This design was run with a modified .lib file in place of the original IHP SG13G2 PDK's. Gate delays, capacitances and power were changed (see the excerpt below), so these are not the results of the original IHP SG13G2. The PDK's .lef, .gds and wire RC files are unchanged.

[config.mk]
export PLATFORM = ihp-sg13g2
export DESIGN_NAME = rf_wb_arbiter_flat
export DESIGN_NICKNAME = d
export VERILOG_FILES = /design/src/rtl/rf_wb_arbiter_if.sv /design/src/rtl/rf_wb_arbiter.sv /design/src/flat_wrapper.sv
export SDC_FILE = /design/constraint.sdc
export NUM_CORES = 1
export LEC_CHECK = 0
export BUFFER_PORTS_ARGS = -buffer_cell sg13g2_buf_4
export CAP_MARGIN = 20
export CORE_AREA = 20 20 138 141
export DETAILED_ROUTE_END_ITERATION = 6
export DIE_AREA = 0 0 158 161
export GPL_ROUTABILITY_DRIVEN = 1
export LIB_FILES = /design/modified/sg13g2_stdcell_typ_1p20V_25C.lib
export PLACE_DENSITY = 0.81
export SYNTH_ARGS = -nofsm -noshare
export SYNTH_HDL_FRONTEND = slang
export SYNTH_SLANG_ARGS = --single-unit
[constraint.sdc]
create_clock -name clk -period 0.8 [get_ports clk]
set_input_delay 0.04 -clock clk [delete_from_list [all_inputs] [get_ports clk]]
set_output_delay 0.04 -clock clk [all_outputs]
set_load 0.01 [all_outputs]
[src/rtl/rf_wb_arbiter_if.sv]
// Writeback requester bus: per-requester valid/addr/data, the one-hot grant
// back to the requesters, and the pipeline-freeze hold.
interface rf_wb_arbiter_if #(
  parameter int k    = 32,
  parameter int NREQ = 2
) ();
  // Handshake: a requester's transfer happens on the clock edge where
  // req_valid[i] & req_ready[i] is 1. req_ready may follow req_valid
  // combinationally; req_valid must never depend on req_ready. Once
  // req_valid[i] rises, its addr/data stay stable and valid stays high
  // until that transfer edge.
  logic [NREQ-1:0]   req_valid;
  logic [5*NREQ-1:0] req_addr;
  logic [k*NREQ-1:0] req_data;
  logic [NREQ-1:0]   req_ready;
  logic              wb_hold;

  modport master (
    output req_valid, req_addr, req_data, wb_hold,
    input  req_ready
  );

  modport slave (
    input  req_valid, req_addr, req_data, wb_hold,
    output req_ready
  );
endinterface

[src/rtl/rf_wb_arbiter.sv]
// Round-robin arbiter of NREQ writeback sources onto the register file write
// port, with a registered write stage, x0 filtering and a contention counter.
module rf_wb_arbiter #(
  parameter int k    = 32,
  parameter int NREQ = 2,
  parameter int CW   = 16,
  localparam int PW  = (NREQ > 2) ? 2 : 1
) (
  input  logic                clk,
  input  logic                rst,
  rf_wb_arbiter_if.slave      bus,
  output logic                write_enable,
  output logic [4:0]          Rd_Address,
  output logic [k-1:0]        Rd,
  output logic [31:0]         pending_mask,
  output logic [CW-1:0]       contention_cnt,
  output logic [PW-1:0]       dbg_ptr
);

  logic [PW-1:0]   ptr;
  logic [NREQ-1:0] grant;
  logic            found;
  logic [PW-1:0]   sel_idx;
  logic [4:0]      sel_addr;
  logic [k-1:0]    sel_data;
  logic [2:0]      nvalid;
  logic            multi;
  int              j;

  // Scan ptr, ptr+1, ... (mod NREQ); reset and hold both suppress any grant.
  always_comb begin
    grant    = '0;
    found    = 1'b0;
    sel_idx  = '0;
    sel_addr = '0;
    sel_data = '0;
    j        = 0;
    if (rst && !bus.wb_hold) begin
      for (int i = 0; i < NREQ; i++) begin
        j = int'(ptr) + i;
        if (j >= NREQ) j = j - NREQ;
        if (!found && bus.req_valid[j]) begin
          found    = 1'b1;
          grant[j] = 1'b1;
          sel_idx  = PW'(j);
          sel_addr = bus.req_addr[j*5 +: 5];
          sel_data = bus.req_data[j*k +: k];
        end
      end
    end
  end

  assign bus.req_ready = grant;

  always_comb begin
    nvalid = '0;
    for (int i = 0; i < NREQ; i++) begin
      nvalid = nvalid + 3'(bus.req_valid[i]);
    end
  end

  assign multi = (nvalid >= 3'd2);

  always_ff @(posedge clk or negedge rst) begin
    if (!rst) begin
      ptr            <= '0;
      write_enable   <= 1'b0;
      Rd_Address     <= '0;
      Rd             <= '0;
      contention_cnt <= '0;
    end else begin
      if (found) begin
        ptr <= (sel_idx == PW'(NREQ - 1)) ? '0 : sel_idx + PW'(1);
        // An x0 transfer is consumed but never reaches the register file.
        if (sel_addr != 5'd0) begin
          write_enable <= 1'b1;
          Rd_Address   <= sel_addr;
          Rd           <= sel_data;
        end else begin
          write_enable <= 1'b0;
          Rd_Address   <= '0;
          Rd           <= '0;
        end
      end else begin
        write_enable <= 1'b0;
      end
      if (multi && (contention_cnt != {CW{1'b1}})) begin
        contention_cnt <= contention_cnt + CW'(1);
      end
    end
  end

  assign pending_mask = write_enable ? (32'd1 << Rd_Address) : 32'd0;
  assign dbg_ptr      = ptr;

endmodule

[src/flat_wrapper.sv]
// flat-port wrapper written by rule: the top's interface ports become plain ports
module rf_wb_arbiter_flat 
#(
  parameter int k    = 32,
  parameter int NREQ = 2,
  parameter int CW   = 16,
  localparam int PW  = (NREQ > 2) ? 2 : 1
)
  (clk, rst, write_enable, Rd_Address, Rd, pending_mask, contention_cnt, dbg_ptr, bus_req_valid, bus_req_addr, bus_req_data, bus_wb_hold, bus_req_ready);
  rf_wb_arbiter_if #(.k(k), .NREQ(NREQ)) bus_i ();
  input  logic clk;
  input  logic rst;
  output logic write_enable;
  output logic [4:0] Rd_Address;
  output logic [k-1:0] Rd;
  output logic [31:0] pending_mask;
  output logic [CW-1:0] contention_cnt;
  output logic [PW-1:0] dbg_ptr;
  input wire logic [$bits(bus_i.req_valid)-1:0] bus_req_valid;
  input wire logic [$bits(bus_i.req_addr)-1:0] bus_req_addr;
  input wire logic [$bits(bus_i.req_data)-1:0] bus_req_data;
  input wire logic [$bits(bus_i.wb_hold)-1:0] bus_wb_hold;
  output wire logic [$bits(bus_i.req_ready)-1:0] bus_req_ready;
  assign bus_i.req_valid = bus_req_valid;
  assign bus_i.req_addr = bus_req_addr;
  assign bus_i.req_data = bus_req_data;
  assign bus_i.wb_hold = bus_wb_hold;
  assign bus_req_ready = bus_i.req_ready;
  rf_wb_arbiter #(.k(k), .NREQ(NREQ), .CW(CW)) u_core (.clk(clk), .rst(rst), .bus(bus_i), .write_enable(write_enable), .Rd_Address(Rd_Address), .Rd(Rd), .pending_mask(pending_mask), .contention_cnt(contention_cnt), .dbg_ptr(dbg_ptr));
endmodule
[ihp-sg13g2_excerpts/config.mk]
# From ihp-sg13g2/config.mk (excerpt)
# The design's config.mk overrides what is set with ?=.
export DONT_USE_CELLS += \
sg13g2_lgcp_1 \
sg13g2_sighold \
sg13g2_slgcp_1 \
sg13g2_dfrbp_2
export MIN_ROUTING_LAYER    ?= Metal2
export MAX_ROUTING_LAYER    ?= Metal5
[ihp-sg13g2_excerpts/tech.lef]
# From ihp-sg13g2/lef/sg13g2_tech.lef (excerpt)
LAYER Metal1
  TYPE ROUTING ;
  DIRECTION HORIZONTAL ;
  PITCH 0.42 ;
  WIDTH 0.16 ;
END Metal1
LAYER Metal2
  TYPE ROUTING ;
  DIRECTION VERTICAL ;
  PITCH 0.48 ;
  WIDTH 0.20 ;
END Metal2
LAYER Metal3
  TYPE ROUTING ;
  DIRECTION HORIZONTAL ;
  PITCH 0.42 ;
  WIDTH 0.20 ;
END Metal3
LAYER Metal4
  TYPE ROUTING ;
  DIRECTION VERTICAL ;
  PITCH 0.48 ;
  WIDTH 0.20 ;
END Metal4
LAYER Metal5
  TYPE ROUTING ;
  DIRECTION HORIZONTAL ;
  PITCH 0.42 ;
  WIDTH 0.20 ;
END Metal5
# From ihp-sg13g2/lef/sg13g2_stdcell.lef (excerpt)
SITE CoreSite
  CLASS CORE ;
  SIZE 0.48 BY 3.78 ;
END CoreSite
[ihp-sg13g2_excerpts/setRC.tcl]
# From ihp-sg13g2/setRC.tcl (excerpt)
# Resistance in kohm and capacitance in pF, per um of wire. Final timing uses extracted values instead.
set_layer_rc -layer Metal2 -resistance 2.53519E-03 -capacitance 1.69121E-04
set_layer_rc -layer Metal3 -resistance 1.54329E-03 -capacitance 1.82832E-04
set_layer_rc -layer Metal4 -resistance 6.31424E-04 -capacitance 1.66454E-04
set_layer_rc -layer Metal5 -resistance 6.84051E-04 -capacitance 8.57431E-05
set_wire_rc -signal -resistance 2.07259E-03 -capacitance 1.73072E-04
set_wire_rc -clock -resistance 2.48603E-03 -capacitance 1.44812E-04
[ihp-sg13g2_excerpts/modified/cells.lib]
/* modified .lib (not the original values) */
/* An excerpt, not the whole library; the values are the modified ones that the flow read. It holds,
   for a selection of cell families, the type with the most total area after synthesis of run 1.
   Some cells of the worst setup path after layout of run 1 are included. Some of that path's arcs
   have their delay table, with only the index points near the path's slews and loads. The other
   tables are samples, cut to their first index points. Other cells, attributes and tables are
   omitted. */
/* /design/modified/sg13g2_stdcell_typ_1p20V_25C.lib (modified) */
library (sg13g2_stdcell_typ_1p20V_25C) {
  delay_model : table_lookup;
  capacitive_load_unit (1,pf);
  leakage_power_unit : "1pW";
  time_unit : "1ns";
  voltage_unit : "1V";
  input_threshold_pct_fall : 50;
  input_threshold_pct_rise : 50;
  nom_voltage : 1.2;
  output_threshold_pct_fall : 50;
  output_threshold_pct_rise : 50;
  slew_lower_threshold_pct_fall : 20;
  slew_lower_threshold_pct_rise : 20;
  slew_upper_threshold_pct_fall : 80;
  slew_upper_threshold_pct_rise : 80;
  power_lut_template (POWER_7x7ds1) {
    variable_1 : input_transition_time;
    variable_2 : total_output_net_capacitance;
  }
  lu_table_template (TIMING_DELAY_7x7ds1) {
    variable_1 : input_net_transition;
    variable_2 : total_output_net_capacitance;
  }
  power_lut_template (passive_POWER_7x1ds1) {
    variable_1 : input_transition_time;
  }
  cell (sg13g2_a21o_1) {
    area : 12.7008;
    cell_leakage_power : 106.058;
    pin (X) {
      direction : "output";
      function : "((A1*A2)+B1)";
      max_capacitance : 0.3;
      timing () {
        related_pin : "A1";
        timing_sense : positive_unate;
        timing_type : combinational;
        cell_rise (TIMING_DELAY_7x7ds1) {
          index_1 ("0.0186, 0.0966, 0.174");
          index_2 ("0.001, 0.0234, 0.039");
          values ( \
            "0.0888456, 0.166606, 0.21502", \
            "0.128307, 0.206205, 0.254596", \
            "0.156274, 0.235407, 0.283835" \
          );
        }
      }
      internal_power () {
        related_pin : "B1";
        rise_power (POWER_7x7ds1) {
          index_1 ("0.0186, 0.0966");
          index_2 ("0.001, 0.0234");
          values ( \
            "0.00374613, 0.00399556", \
            "0.00353273, 0.00374442" \
          );
        }
      }
    }
    pin (A1) {
      direction : "input";
      capacitance : 0.00236429;
    }
    pin (A2) {
      direction : "input";
      capacitance : 0.00244239;
    }
    pin (B1) {
      direction : "input";
      capacitance : 0.00228952;
    }
  }
  cell (sg13g2_and3_1) {
    area : 12.7008;
    cell_leakage_power : 70.3978;
    pin (X) {
      direction : "output";
      function : "(A*B*C)";
      max_capacitance : 0.3;
      timing () {
        related_pin : "A";
        timing_sense : positive_unate;
        timing_type : combinational;
        cell_rise (TIMING_DELAY_7x7ds1) {
          index_1 ("0.0186, 0.0966");
          index_2 ("0.001, 0.0234, 0.039");
          values ( \
            "0.0827084, 0.152267, 0.192713", \
            "0.111964, 0.181993, 0.222703" \
          );
        }
      }
    }
    pin (A) {
      direction : "input";
      capacitance : 0.00205393;
    }
    pin (B) {
      direction : "input";
      capacitance : 0.00203667;
    }
    pin (C) {
      direction : "input";
      capacitance : 0.00204321;
    }
  }
  cell (sg13g2_buf_1) {
    area : 7.2576;
    cell_leakage_power : 67.2934;
    pin (X) {
      direction : "output";
      function : "A";
      max_capacitance : 0.3;
      timing () {
        related_pin : "A";
        timing_sense : positive_unate;
        timing_type : combinational;
        cell_rise (TIMING_DELAY_7x7ds1) {
          index_1 ("0.0186, 0.0966");
          index_2 ("0.001, 0.0234");
          values ( \
            "0.0377727, 0.0876394", \
            "0.0630605, 0.113413" \
          );
        }
      }
    }
    pin (A) {
      direction : "input";
      capacitance : 0.00176544;
    }
  }
  cell (sg13g2_buf_2) {
    area : 9.072;
    pin (X) {
      direction : "output";
      function : "A";
      max_capacitance : 0.6;
      timing () {
        related_pin : "A";
        timing_sense : positive_unate;
        timing_type : combinational;
        cell_fall (TIMING_DELAY_7x7ds1) {
          index_1 ("0.0186, 0.0966, 0.174, 0.3294");
          index_2 ("0.001, 0.0468");
          values ( \
            "0.0463963, 0.0931517", \
            "0.0739698, 0.121713", \
            "0.0920983, 0.141289", \
            "0.117674, 0.170481" \
          );
        }
      }
    }
    pin (A) {
      direction : "input";
      capacitance : 0.00204302;
    }
  }
  cell (sg13g2_buf_4) {
    area : 14.5152;
    pin (X) {
      direction : "output";
      function : "A";
      max_capacitance : 1.2;
      timing () {
        related_pin : "A";
        timing_sense : positive_unate;
        timing_type : combinational;
        cell_rise (TIMING_DELAY_7x7ds1) {
          index_1 ("0.0186, 0.0966");
          index_2 ("0.001, 0.0936");
          values ( \
            "0.0538557, 0.111319", \
            "0.0855471, 0.143909" \
          );
        }
      }
    }
    pin (A) {
      direction : "input";
      capacitance : 0.00288768;
    }
  }
  cell (sg13g2_dfrbpq_1) {
    area : 48.9888;
    cell_leakage_power : 326.73;
    pin (Q) {
      direction : "output";
      function : "IQ";
      max_capacitance : 0.3;
    }
    pin (CLK) {
      direction : "input";
      capacitance : 0.0025758;
      internal_power () {
        rise_power (passive_POWER_7x1ds1) {
          index_1 ("0.0186, 0.0966");
          values ( \
            "0.010384, 0.0100209" \
          );
        }
      }
    }
    pin (D) {
      direction : "input";
      capacitance : 0.00132025;
    }
    pin (RESET_B) {
      direction : "input";
      capacitance : 0.00473059;
    }
    ff (IQ,IQN) {
      clear : "RESET_B'";
      clocked_on : "CLK";
      next_state : "D";
    }
  }
  cell (sg13g2_dfrbpq_2) {
    area : 50.8032;
    pin (Q) {
      direction : "output";
      function : "IQ";
      max_capacitance : 0.6;
      timing () {
        related_pin : "CLK";
        timing_sense : non_unate;
        timing_type : rising_edge;
        cell_rise (TIMING_DELAY_7x7ds1) {
          index_1 ("0.0186, 0.0966, 0.174");
          index_2 ("0.001, 0.0468, 0.078");
          values ( \
            "0.137333, 0.196181, 0.231899", \
            "0.168123, 0.226964, 0.262655", \
            "0.189186, 0.248014, 0.283672" \
          );
        }
      }
    }
    pin (CLK) {
      direction : "input";
      capacitance : 0.00258453;
    }
    pin (D) {
      direction : "input";
      capacitance : 0.00132365;
    }
    pin (RESET_B) {
      direction : "input";
      capacitance : 0.00477157;
    }
    ff (IQ,IQN) {
      clear : "RESET_B'";
      clocked_on : "CLK";
      next_state : "D";
    }
  }
  cell (sg13g2_inv_1) {
    area : 5.4432;
    cell_leakage_power : 26.4613;
    pin (Y) {
      direction : "output";
      function : "!(A)";
      max_capacitance : 0.3;
      timing () {
        related_pin : "A";
        timing_sense : negative_unate;
        timing_type : combinational;
        cell_rise (TIMING_DELAY_7x7ds1) {
          index_1 ("0.0186, 0.0966");
          index_2 ("0.001, 0.0234, 0.039");
          values ( \
            "0.024472, 0.101027, 0.152483", \
            "0.0474017, 0.151581, 0.205087" \
          );
        }
      }
    }
    pin (A) {
      direction : "input";
      capacitance : 0.00272408;
    }
  }
  cell (sg13g2_mux2_1) {
    area : 18.144;
    cell_leakage_power : 93.6088;
    pin (X) {
      direction : "output";
      function : "(!S*A0)+(S*A1)";
      max_capacitance : 0.3;
      timing () {
        related_pin : "A0";
        timing_sense : positive_unate;
        timing_type : combinational;
        cell_rise (TIMING_DELAY_7x7ds1) {
          index_1 ("0.0186, 0.0966, 0.174");
          index_2 ("0.001, 0.0234, 0.039");
          values ( \
            "0.0598771, 0.1134, 0.147043", \
            "0.0867929, 0.140568, 0.174284", \
            "0.105109, 0.159561, 0.193385" \
          );
        }
      }
    }
    pin (A0) {
      direction : "input";
      capacitance : 0.00272494;
    }
    pin (A1) {
      direction : "input";
      capacitance : 0.00282692;
    }
    pin (S) {
      direction : "input";
      capacitance : 0.0049493;
    }
  }
  cell (sg13g2_nand3_1) {
    area : 9.072;
    cell_leakage_power : 49.6953;
    pin (Y) {
      direction : "output";
      function : "!(A*B*C)";
      max_capacitance : 0.3;
      internal_power () {
        related_pin : "C";
        rise_power (POWER_7x7ds1) {
          index_1 ("0.0186, 0.0966, 0.174");
          index_2 ("0.001, 0.0234, 0.039");
          values ( \
            "0.00204897, 0.00205935, 0.00202484", \
            "0.001864, 0.0019664, 0.00196134", \
            "0.00191617, 0.00191726, 0.00194495" \
          );
        }
      }
    }
    pin (A) {
      direction : "input";
      capacitance : 0.00285097;
    }
    pin (B) {
      direction : "input";
      capacitance : 0.0029794;
    }
    pin (C) {
      direction : "input";
      capacitance : 0.00294938;
    }
  }
  cell (sg13g2_nand4_1) {
    area : 10.8864;
    pin (Y) {
      direction : "output";
      function : "!(A*B*C*D)";
      max_capacitance : 0.3;
      timing () {
        related_pin : "C";
        timing_sense : negative_unate;
        timing_type : combinational;
        cell_fall (TIMING_DELAY_7x7ds1) {
          index_1 ("0.0186, 0.0966");
          index_2 ("0.001, 0.0234");
          values ( \
            "0.0641437, 0.208262", \
            "0.0849204, 0.232553" \
          );
        }
      }
    }
    pin (A) {
      direction : "input";
      capacitance : 0.00284232;
    }
    pin (B) {
      direction : "input";
      capacitance : 0.00298024;
    }
    pin (C) {
      direction : "input";
      capacitance : 0.00299878;
    }
    pin (D) {
      direction : "input";
      capacitance : 0.00296935;
    }
  }
  cell (sg13g2_nor2_1) {
    area : 7.2576;
    cell_leakage_power : 58.8757;
    pin (Y) {
      direction : "output";
      function : "!(A+B)";
      max_capacitance : 0.3;
      timing () {
        related_pin : "A";
        timing_sense : negative_unate;
        timing_type : combinational;
        cell_rise (TIMING_DELAY_7x7ds1) {
          index_1 ("0.0186, 0.0966");
          index_2 ("0.001, 0.0234");
          values ( \
            "0.0331388, 0.136604", \
            "0.0518324, 0.161192" \
          );
        }
      }
    }
    pin (A) {
      direction : "input";
      capacitance : 0.00255417;
    }
    pin (B) {
      direction : "input";
      capacitance : 0.00245201;
    }
  }
  cell (sg13g2_o21ai_1) {
    area : 9.072;
    cell_leakage_power : 46.8568;
    pin (Y) {
      direction : "output";
      function : "!((A1+A2)*B1)";
      max_capacitance : 0.3;
      timing () {
        related_pin : "A1";
        timing_sense : negative_unate;
        timing_type : combinational;
        cell_rise (TIMING_DELAY_7x7ds1) {
          index_1 ("0.0186, 0.0966");
          index_2 ("0.001, 0.0234, 0.039");
          values ( \
            "0.0695152, 0.232572, 0.344223", \
            "0.0991622, 0.266273, 0.378219" \
          );
        }
      }
    }
    pin (A1) {
      direction : "input";
      capacitance : 0.0032704;
    }
    pin (A2) {
      direction : "input";
      capacitance : 0.00324038;
    }
    pin (B1) {
      direction : "input";
      capacitance : 0.00311334;
    }
  }
  cell (sg13g2_xnor2_1) {
    area : 14.5152;
    cell_leakage_power : 89.5928;
    pin (Y) {
      direction : "output";
      function : "!(A^B)";
      max_capacitance : 0.3;
      timing () {
        related_pin : "A";
        timing_sense : non_unate;
        timing_type : combinational;
        cell_rise (TIMING_DELAY_7x7ds1) {
          index_1 ("0.0186, 0.0966, 0.174");
          index_2 ("0.001, 0.0234, 0.039");
          values ( \
            "0.0533082, 0.182687, 0.27082", \
            "0.080299, 0.214211, 0.302701", \
            "0.0970663, 0.24144, 0.330694" \
          );
        }
      }
    }
    pin (A) {
      direction : "input";
      capacitance : 0.0053407;
    }
    pin (B) {
      direction : "input";
      capacitance : 0.00483389;
    }
  }
}
(results with the modified .lib)
# Word level (Yosys, flattened, before mapping)

Cells that the tools add are included.

Add/subtract/negate cells: 6
Multiply operators: 2
Div/mod/pow operators: 0
Order comparisons: 7
Equal/unequal tests: 1
Shifts and indexed selects: 5
Mux-type cells: 37
Bitwise logic cells: 1
Reductions and logical operators: 8

Operators by type and width:

| cell                                                        | number |
|---|---|
| 2-to-1 mux 32 bit                                           | 9 |
| indexed part select 64 x 32 -> 32 bit                       | 2 |
| >= comparator 32 x 1 -> 1 bit, second input constant        | 2 |
| less-than comparator 32 x 3 -> 1 bit, second input constant | 2 |
| multiplier 32 x 4 -> 32 bit, second input constant          | 2 |
| indexed part select 10 x 32 -> 5 bit                        | 2 |
| >= comparator 32 x 3 -> 1 bit, second input constant        | 1 |
| left shift 1 x 5 -> 32 bit, first input constant            | 1 |
| subtractor 32 x 3 -> 32 bit, second input constant          | 1 |
| 2-to-1 mux 5 bit                                            | 4 |
| 2-to-1 mux 1 bit                                            | 18 |
| adder 16 x 1 -> 16 bit, second input constant               | 1 |
| != test 16 bit, second input constant                       | 1 |
| 2-to-1 mux 2 bit                                            | 4 |
| logical AND 1 bit                                           | 5 |
| nonzero test 5 bit                                          | 1 |
| >= comparator 3 x 2 -> 1 bit, second input constant         | 1 |
| subtractor 1 x 2 -> 3 bit, second input constant            | 1 |
| adder 1 x 1 -> 2 bit                                        | 1 |
| adder 1 x 1 -> 2 bit, second input constant                 | 1 |
| demux 1 bit (select 1 bit)                                  | 2 |
| >= comparator 1 x 2 -> 1 bit, second input constant         | 1 |
| zero test 1 bit                                             | 2 |
| bitwise OR 2 bit                                            | 1 |
| adder 1 bit, second input constant                          | 1 |

Flip-flop bits (word level): 55
Latch bits: 0
RAM bits: 0
ROM bits: 0
Memories kept: 0

# Longest topological paths before layout

Gate-level depths: netlist of run 1.

Depth in word-level cells: 15
Depth in mapped cells: 7

# Worst setup path after synthesis of run 1

Ideal clock, no wire load.

Path kind: register -> register
Start point: register u_core.ptr (netlist: u_core.dbg_ptr)
End point: register u_core.Rd[10]
Setup time: 0.100 ns
Data arrival time: 0.764 ns
Data required time: 0.700 ns
Path slack: -0.064 ns
Stages on the path, launching flop included: 6
Path buffers: 1
Period minus slack after synthesis: 0.864 ns
Path through: dfrbpq_1 > nand2b_2 > and3_1 > nor4_2 > buf_8 > o21ai_1

Cells in the longest elaborated chain, start to end: 14

Ends and longest elaborated chain:

| item                                                                                 | line                | text |
|---|---|---|
| start, declared                                                                      | rf_wb_arbiter.sv:20 | `logic [PW-1:0] ptr;` |
| start signal, assigned                                                               | rf_wb_arbiter.sv:73 | `ptr <= (sel_idx == PW'(NREQ - 1)) ? '0 : sel_idx + PW'(1);` |
| parallel branches: the longest is 14 deep, another holds subtractor 32 x 3 -> 32 bit | n/a                 |  |
| end signal, assigned                                                                 | rf_wb_arbiter.sv:78 | `Rd <= sel_data;` |
| end, declared                                                                        | rf_wb_arbiter.sv:14 | `output logic [k-1:0] Rd,` |

Parallel ways; which one is timed is not known. The select of a mux whose other input is x is not followed.
A chain may end at the register's enable or synchronous reset.

# Final worst setup path of run 1

Start point: register u_core.Rd_Address[4]
End point: output pending_mask[21]

Cells in the longest elaborated chain, start to end: 2

Ends and longest elaborated chain:

| item                       | line                | text |
|---|---|---|
| start, declared            | rf_wb_arbiter.sv:13 | `output logic [4:0] Rd_Address,` |
| start signal, assigned     | rf_wb_arbiter.sv:77 | `Rd_Address <= sel_addr;` |
| left shift 1 x 5 -> 32 bit | rf_wb_arbiter.sv:93 | `assign pending_mask = write_enable ? (32'd1 << Rd_Address) : 32'd0;` |
| 2-to-1 mux 32 bit          | rf_wb_arbiter.sv:93 |  |
| end, declared              | flat_wrapper.sv:16  | `output logic [31:0] pending_mask;` |

Every way passes these cells.

# Use of the excerpt's cells after synthesis of run 1

Cells by type:

| cell             | number | total area (sq um) |
|---|---|---|
| dfrbpq_1         | 55     | 2694.4 |
| nand3_1          | 72     | 653.2 |
| a21o_1           | 35     | 444.5 |
| o21ai_1          | 37     | 335.7 |
| nor2_1           | 34     | 246.8 |
| buf_1            | 21     | 152.4 |
| xnor2_1          | 8      | 116.1 |
| nand4_1          | 7      | 76.2 |
| and3_1           | 4      | 50.8 |
| buf_2            | 4      | 36.3 |
| inv_1            | 6      | 32.7 |
| mux2_1           | 1      | 18.1 |
| other types (16) | 105    | 1021.4 |
| total            | 389    | 5878.5 |

# Slew, load and delay along the final worst setup path of run 1

Loads are pin plus wire capacitance. Wire resistance can move a delay away from a plain table lookup.

Path kind: register -> output
Launch clock arrival: 0.1619 ns

Arcs:

| cell     | timing arc | edge in and out | wire delay to the input (ns) | input slew (ns) | fanout | output load (pF) | arc delay (ns) |
|---|---|---|---|---|---|---|---|
| dfrbpq_2 | CLK to Q   | rise to rise    | 0.0000                       | 0.0370          | 6      | 0.0254           | 0.1757 |
| buf_1    | A to X     | rise to rise    | 0.0004                       | 0.0517          | 1      | 0.0068           | 0.0614 |
| nand4_1  | C to Y     | rise to fall    | 0.0001                       | 0.0284          | 1      | 0.0113           | 0.1332 |
| buf_2    | A to X     | fall to fall    | 0.0002                       | 0.1260          | 4      | 0.0193           | 0.0999 |
| nor2_1   | A to Y     | fall to rise    | 0.0004                       | 0.0336          | 1      | 0.0078           | 0.0682 |
| buf_4    | A to X     | rise to rise    | 0.0001                       | 0.0694          | 1      | 0.0190           | 0.0856 |

Data arrival time: 0.7875 ns
Data required time: 0.7600 ns
Path slack: -0.0275 ns

(results with the modified .lib)
==> results of run 1 <==
==> timing repair <==
action / in CTS / in global routing
endpoints found under the setup margin: 44 / 72
setup buffers: 7 / 25
hold buffers: 0 / 0
pin swaps: 7 / 54
resized for setup: 10 / 58
==> sequential cells by signal, summed over array words and instances (netlist names) <==
register / count
u_core.write_enable: 1
u_core.dbg_ptr: 1
u_core.contention_cnt: 16
u_core.Rd: 32
u_core.Rd_Address: 5
==> power groups by stage <==
stage                     Sequential (mW)  Combinational (mW)  Clock [mW]
after global routing                 4.29                2.07        1.05
after CTS                            4.25                1.70       0.945
after detailed placement             4.28                1.67           0
after global placement               4.26                1.61           0
final                                4.27                1.89       0.922
after floorplan                      4.37               0.569           0
==> worst register-to-register path, stage delays in order (launching register included) <==
cell and delay, ns:
dfrbpq_2 0.16, nand2b_2 0.07, buf_2 0.06, buf_8 0.05, buf_4 0.07, nand3_1 0.07
a21o_1 0.14, o21ai_1 0.08
==> stage by stage <==
stage / hold WS (ns) / utilization (%) / cells / total power, mW / setup WS [ns]
2_1_floorplan: 0.1195 / - / 389 / 4.941 / -0.02205
3_3_place_gp: 0.2272 / 63.61 / 627 / 5.877 / 0.005351
3_5_place_dp: 0.2289 / 63.61 / 627 / 5.950 / -0.02222
4_1_cts: 0.06380 / 65.53 / 650 / 6.893 / 0.0005420
5_1_grt: 0.07194 / 69.07 / 672 / 7.416 / -0.06226
6_report: 0.07217 / 69.07 / 672 / 7.077 / -0.02752
==> synthesized netlist by cell type <==
master / instances / share of area, %
a21o_1: 35 / 7.6
a21oi_1: 6 / 0.93
a22oi_1: 4 / 0.74
and2_1: 5 / 0.77
and3_1: 4 / 0.86
and3_2: 1 / 0.22
and4_1: 2 / 0.49
buf_1: 21 / 2.6
buf_2: 4 / 0.62
buf_8: 5 / 2.0
dfrbpq_1: 55 / 46
inv_1: 6 / 0.56
mux2_1: 1 / 0.31
nand2_1: 48 / 5.9
nand2_2: 1 / 0.19
nand2b_1: 6 / 0.93
nand2b_2: 2 / 0.49
nand3_1: 72 / 11
nand3b_1: 2 / 0.43
nand4_1: 7 / 1.3
nor2_1: 34 / 4.2
nor2b_1: 3 / 0.46
nor3_1: 13 / 2.0
nor4_1: 3 / 0.56
nor4_2: 2 / 0.74
o21ai_1: 37 / 5.7
xnor2_1: 8 / 2.0
xor2_1: 2 / 0.49
==> final timing paths <==
| check | to | slack (ns) | depth (start not counted) |
|---|---|---|---|
| max | pending_mask[21] | -0.03 | 5 |
| min | u_core.contention_cnt[0] | 0.07 | 3 |
| max reg2reg | u_core.Rd[21] | -0.03 | 7 |
| min reg2reg | u_core.Rd[4] | 0.24 | 2 |
| max in group asynchronous | u_core.Rd[3] | 0.33 | 4 |
| min in group asynchronous | u_core.contention_cnt[13] | 0.11 | 2 |
==> cell families (layout without fill, tap and decap cells) <==
kind of cell | after synthesis | count (layout) | synth area share [%]
and+or+nand+nor | 205 | 205 | 30.68
AOI/OAI and AO/OA | 82 | 82 | 14.94
DFF | 55 | 55 | 45.83
buffers and inverters | 36 | 319 | 5.772
xor gates and xnor gates | 10 | 10 | 2.469
muxes | 1 | 1 | 0.3086
==> area by class of cell <==
cell class	count	area, µm²	share of cell area [%]
clock inverter	1	5.443	0.05719
multi-input combinational	298	2918	30.65
clock buffer	15	174.2	1.830
timing repair buffer	297	3669	38.54
sequential	55	2718	28.56
inverter	6	34.47	0.3622
==> routing by layer <==
metal   up-vias  wire [µm]  part of all wire, %  global-route usage (%)
Metal1     1966          -                    -                       -
Metal2     1737       9769                   54                   23.26
Metal4        0        528                  2.9                       0
Metal5        -          0                    0                       0
Metal3       91       7886                   43                   14.12
==> results.json, run 1 <==
{
  "crit_chain": "buf_1 -> nand4_1 -> buf_2 -> nor2_1 -> buf_4",
  "hold_start": "bus_req_valid[1]",
  "syn_nets": 468,
  "share_seq_of_total_power_pct": 60.3,
  "clkLatencyLatePin_ns": 0.16,
  "gr-usage-all-layers_pct": 9.121,
  "timing.critical_path.required_ns": 0.76,
  "totalNegativeSetupSlack_ns": -0.1403,
  "vias_after_detailed_routing": 3794,
  "place_hpwl_um": 14860,
  "leakagePower_nw": 227.5,
  "timing_worst_slew_pin_value_ns": 0.1586,
  "finalNetCount": 746,
  "synth_cell_type_count": 28,
  "place.port_buffers": 167,
  "power_frac_clock_pct": 13.0,
  "timing_hold_violations_final": 0,
  "drt-total-wl_um": 18190,
  "ioPinCount": 168,
  "floorplan.die.height_um": 161,
  "slowest_cell_on_the_critical_path": "dfrbpq_2",
  "worst_setup_path_startpoint": "u_core.Rd_Address[4]",
  "rows": 31,
  "floorplan.core_area_mm2": 0.01378,
  "critical_path.max_fanout": 6,
  "detailedRoute.firstIterationViolations": 184,
  "final_cycle_share_pct": 103.4,
  "tritoncts": "built",
  "reg2reg_from": "u_core.dbg_ptr",
  "fillers": 674,
  "status": "finished, violations left",
  "internal_power_mw": 5.342,
  "cts_made_buffers": 9,
  "power_switching_mw": 1.736,
  "synth.ff_latch_count": 55,
  "switching_share_pct": 24.52,
  "timing.critical_path.from_type": "flop",
  "grt_antenna_before_repair": 0,
  "setup_slack_after_layout_ns": -0.02752,
  "crit_path_max_incr_delay_ns": 0.18,
  "drv_fanout": 0,
  "drt-vias-per-instance": 5.646,
  "drv_slew": 0,
  "rsz0062_at_grt": "true",
  "initial_utilization_pct": 42.66,
  "crit_path_end_kind": "primary output",
  "placed_area_mm2": 0.008765,
  "dr.pass1.iters": 4,
  "cellPowerDensity_mw_per_mm2": 743.6,
  "cts-root-buf": "buf_4",
  "route.antenna.remaining_nets": 0,
  "grt_pass1_vias": 3763,
  "synth-warning-count": 1,
  "tapCellCount": 0,
  "worstHoldPathType": "in2reg",
  "crit_family": "buffers and inverters",
  "routabilityCongestion": 0.5743,
  "die_w_um": 158,
  "drt_drc": 0,
  "global_route_wire_length_before_repair_um": 26140,
  "clockBufferDepth": 2,
  "vdd.ir_drop.worst_uv": 14050,
  "critPathArrivalTime_ns": 0.79,
  "syn_inst": 389,
  "diodes": 0,
  "failed_checks": "setup timing",
  "fin_crit_ns": 0.8275,
  "cap_viol_max_count": 0,
  "cts_htree_levels": 3,
  "finClkSkew_ns": 0.003442,
  "setup-violations-final": 11,
  "overflow": 0,
  "routedWlPerCell_um": 27.06,
  "timing.setup.critical_path_class": "reg2out",
  "grt_start_max_net_pins": 9,
  "clock_sink_count": 55,
  "post_route_cells_drive_above_1_share_pct": 37.95,
  "max_freq_mhz": 1208,
  "syn-mean-instance-area_um2": 15.11,
  "layout.cell_area.non_filler_mm2": 0.009518,
  "clkTransAtPathRegs_ns": 0.04,
  "most_frequent_standard_cell_in_the_layout_excluding_fill_and_tap_cells": "buf_4",
  "share_comb_of_total_power_pct": 26.7,
  "most-common-layout-cells": "buf_4, buf_1, nand3_1",
  "die-area_mm2": 0.02544,
  "seq_area_frac_synth_pct": 45.83,
  "flow.area_growth_from_synthesis_pct": 61.91,
  "critical_path_buf_inv_count": 3,
  "synthesis.area_mm2": 0.005879,
  "slew-limit-headroom_pct": 93.68
}
Power figures use the tool's default switching activity.
==> run 2: changes to the inputs <==
Settings changed: CTS_BUF_LIST from default to sg13g2_buf_4, TNS_END_PERCENT from default to 20.
(results with the modified .lib)
==> run 2 against run 1 <==
- the flow still finishes with violations (setup timing)
- clock power is 3.4% lower
- routed wire length down 3.1%
- first-iteration DRC count shrank 26%
- final area decreased by 1.5%
- clock skew fell by 0.00089 ns
- sequential power hardly changed
- largest power group unchanged
==> results.json, run 2 (same netlist as run 1, synthesis figures left out) <==
{
  "rsz0062_at_grt": "true",
  "route.antenna.remaining_nets": 0,
  "most-common-layout-cells": "buf_4, buf_1, nand3_1",
  "ioPinCount": 168,
  "reg2reg_from": "u_core.contention_cnt[0]",
  "timing.critical_path.required_ns": 0.87,
  "cts-hold-fix-buffers": 0,
  "cap_viol_max_count": 0,
  "detailedRoute.firstIterationViolations": 137,
  "floorplan.die.height_um": 161,
  "grt_antenna_before_repair": 0,
  "clock_sink_count": 55,
  "clkLatencyLatePin_ns": 0.16,
  "gr-usage-all-layers_pct": 9.054,
  "initial_utilization_pct": 42.66,
  "worstHoldPathType": "in2reg",
  "drv_fanout": 0,
  "dr.pass1.iters": 4,
  "timing_hold_violations_final": 0,
  "max_flop_register": "u_core.Rd",
  "tapCellCount": 0,
  "tritoncts": "built",
  "critical_path.max_fanout": 3,
  "clockBufferDepth": 2,
  "cts_made_buffers": 9,
  "finClkSkew_ns": 0.002551,
  "worst_setup_path_startpoint": "u_core.contention_cnt[0]",
  "floorplan.core_area_mm2": 0.01378,
  "routabilityCongestion": 0.5743,
  "die-area_mm2": 0.02544,
  "clkTransAtPathRegs_ns": 0.04,
  "timing.critical_path.from_type": "flop",
  "most_frequent_standard_cell_in_the_layout_excluding_fill_and_tap_cells": "buf_4",
  "drt_drc": 0,
  "critPathArrivalTime_ns": 0.91,
  "grt_pass1_vias": 3734,
  "totalPowerFinal_mw": 6.993,
  "reg_to_reg_end": "u_core.contention_cnt[12]",
  "status": "finished, violations left",
  "reg_area_mm2": 0.002714,
  "fin_crit_ns": 0.8399,
  "multi_input_comb_area_mm2": 0.002892,
  "failed_checks": "setup timing",
  "crit_path_end_kind": "flop",
  "pre_cts_ws_ns": -0.02222,
  "vias_after_detailed_routing": 3708,
  "vdd.ir_drop.worst_uv": 19090,
  "slew-limit-headroom_pct": 92.54,
  "r2r_slack_ns": -0.04,
  "final_cycle_share_pct": 105.0,
  "timing_worst_slew_pin_value_ns": 0.1870,
  "place.port_buffers": 167,
  "stdcell_count": 660,
  "max_freq_mhz": 1191,
  "place_hpwl_um": 14860,
  "leakagePower_nw": 234.1,
  "rows": 31,
  "die_w_um": 158,
  "drv_slew": 0,
  "overflow": 0,
  "reg2reg_depth": 6,
  "place.detailed.instances": 627,
  "timing.critical_path.to": "u_core.contention_cnt[12]",
  "fillers": 665,
  "global_route_wire_length_before_repair_um": 25890,
  "drt-vias-per-instance": 5.618,
  "routedWlPerCell_um": 26.69,
  "timing.setup.critical_path_class": "reg2reg",
  "cts_htree_levels": 3,
  "cts-root-buf": "buf_4",
  "biggestRegsByFlops": "u_core.Rd: 32 flops, u_core.contention_cnt: 16 flops, u_core.Rd_Address: 5 flops",
  "flow.area_growth_from_synthesis_pct": 59.48,
  "drt-total-wl_um": 17610,
  "setup_slack_after_layout_ns": -0.03989,
  "largest_register_ff_count": 32,
  "setup-violations-final": 7,
  "diodes": 0,
  "cellPowerDensity_mw_per_mm2": 745.9,
  "finalNetCount": 734,
  "post_route_cells_drive_above_1_share_pct": 36.82,
  "grt_start_max_net_pins": 9
}
## run 2: metal layers
layer | vias up | track usage, % | wire length (µm)
Metal1 | 1940 | - | -
Metal2 | 1688 | 23.05 | 9420
Metal3 | 80 | 14.05 | 7763
Metal4 | 0 | 0 | 429
Metal5 | - | 0 | 0
## run 2: power by group
part / internal, mW / switching, mW / total [mW]
clock network: 0.327 / 0.564 / 0.891
logic: 0.874 / 0.959 / 1.83
registers: 4.08 / 0.189 / 4.27
## run 2: repair_timing
| action | CTS | global route |
|---|---|---|
| gates cloned | 0 | 0 |
| resized for setup | 13 | 43 |
| endpoints found under the setup margin | 44 | 71 |
| setup buffers | 1 | 16 |
| pin swaps | 7 | 24 |
## run 2: worst min-delay path by stage
stage | from | endpoint | slack (ns) | cells past startpoint
finish | bus_req_valid[1] | u_core.contention_cnt[0] | 0.07 | 3
global route | bus_req_valid[1] | u_core.contention_cnt[0] | 0.07 | 3
CTS | bus_req_valid[1] | u_core.contention_cnt[0] | 0.06 | 3
detailed placement | u_core.Rd[20] | Rd[20] | 0.23 | 1
global placement | u_core.Rd[13] | u_core.Rd[13] | 0.23 | 2
floorplan | rst | u_core.Rd[0] | 0.12 | 0
## run 2: final cells by class
cell class,count,share of cell area (%)
sequential,55,28.95
inverter,6,0.3677
clock buffer,9,1.393
clock inverter,7,0.4064
timing repair buffer,285,38.03
multi-input combinational,298,30.85
## run 2: worst max-delay path, cell delays in order, from the launching register on
cell and delay (ns):
dfrbpq_2 0.16, nand3_1 0.08, buf_2 0.08, nor4_2 0.16, buf_2 0.09, nand3_1 0.08, xnor2_1 0.10
## run 2: through the flow
step | instance area, µm² | hold WS [ns] | setup TNS, ns | util [%]
after floorplan | 5880 | 0.1195 | -0.6362 | -
after global placement | 8765 | 0.2272 | 0 | 63.61
after detailed placement | 8765 | 0.2289 | -0.2066 | 63.61
after CTS | 8983 | 0.06423 | -0.02543 | 65.19
after global routing | 9375 | 0.07141 | -1.431 | 68.03
final | 9375 | 0.06860 | -0.1344 | 68.03
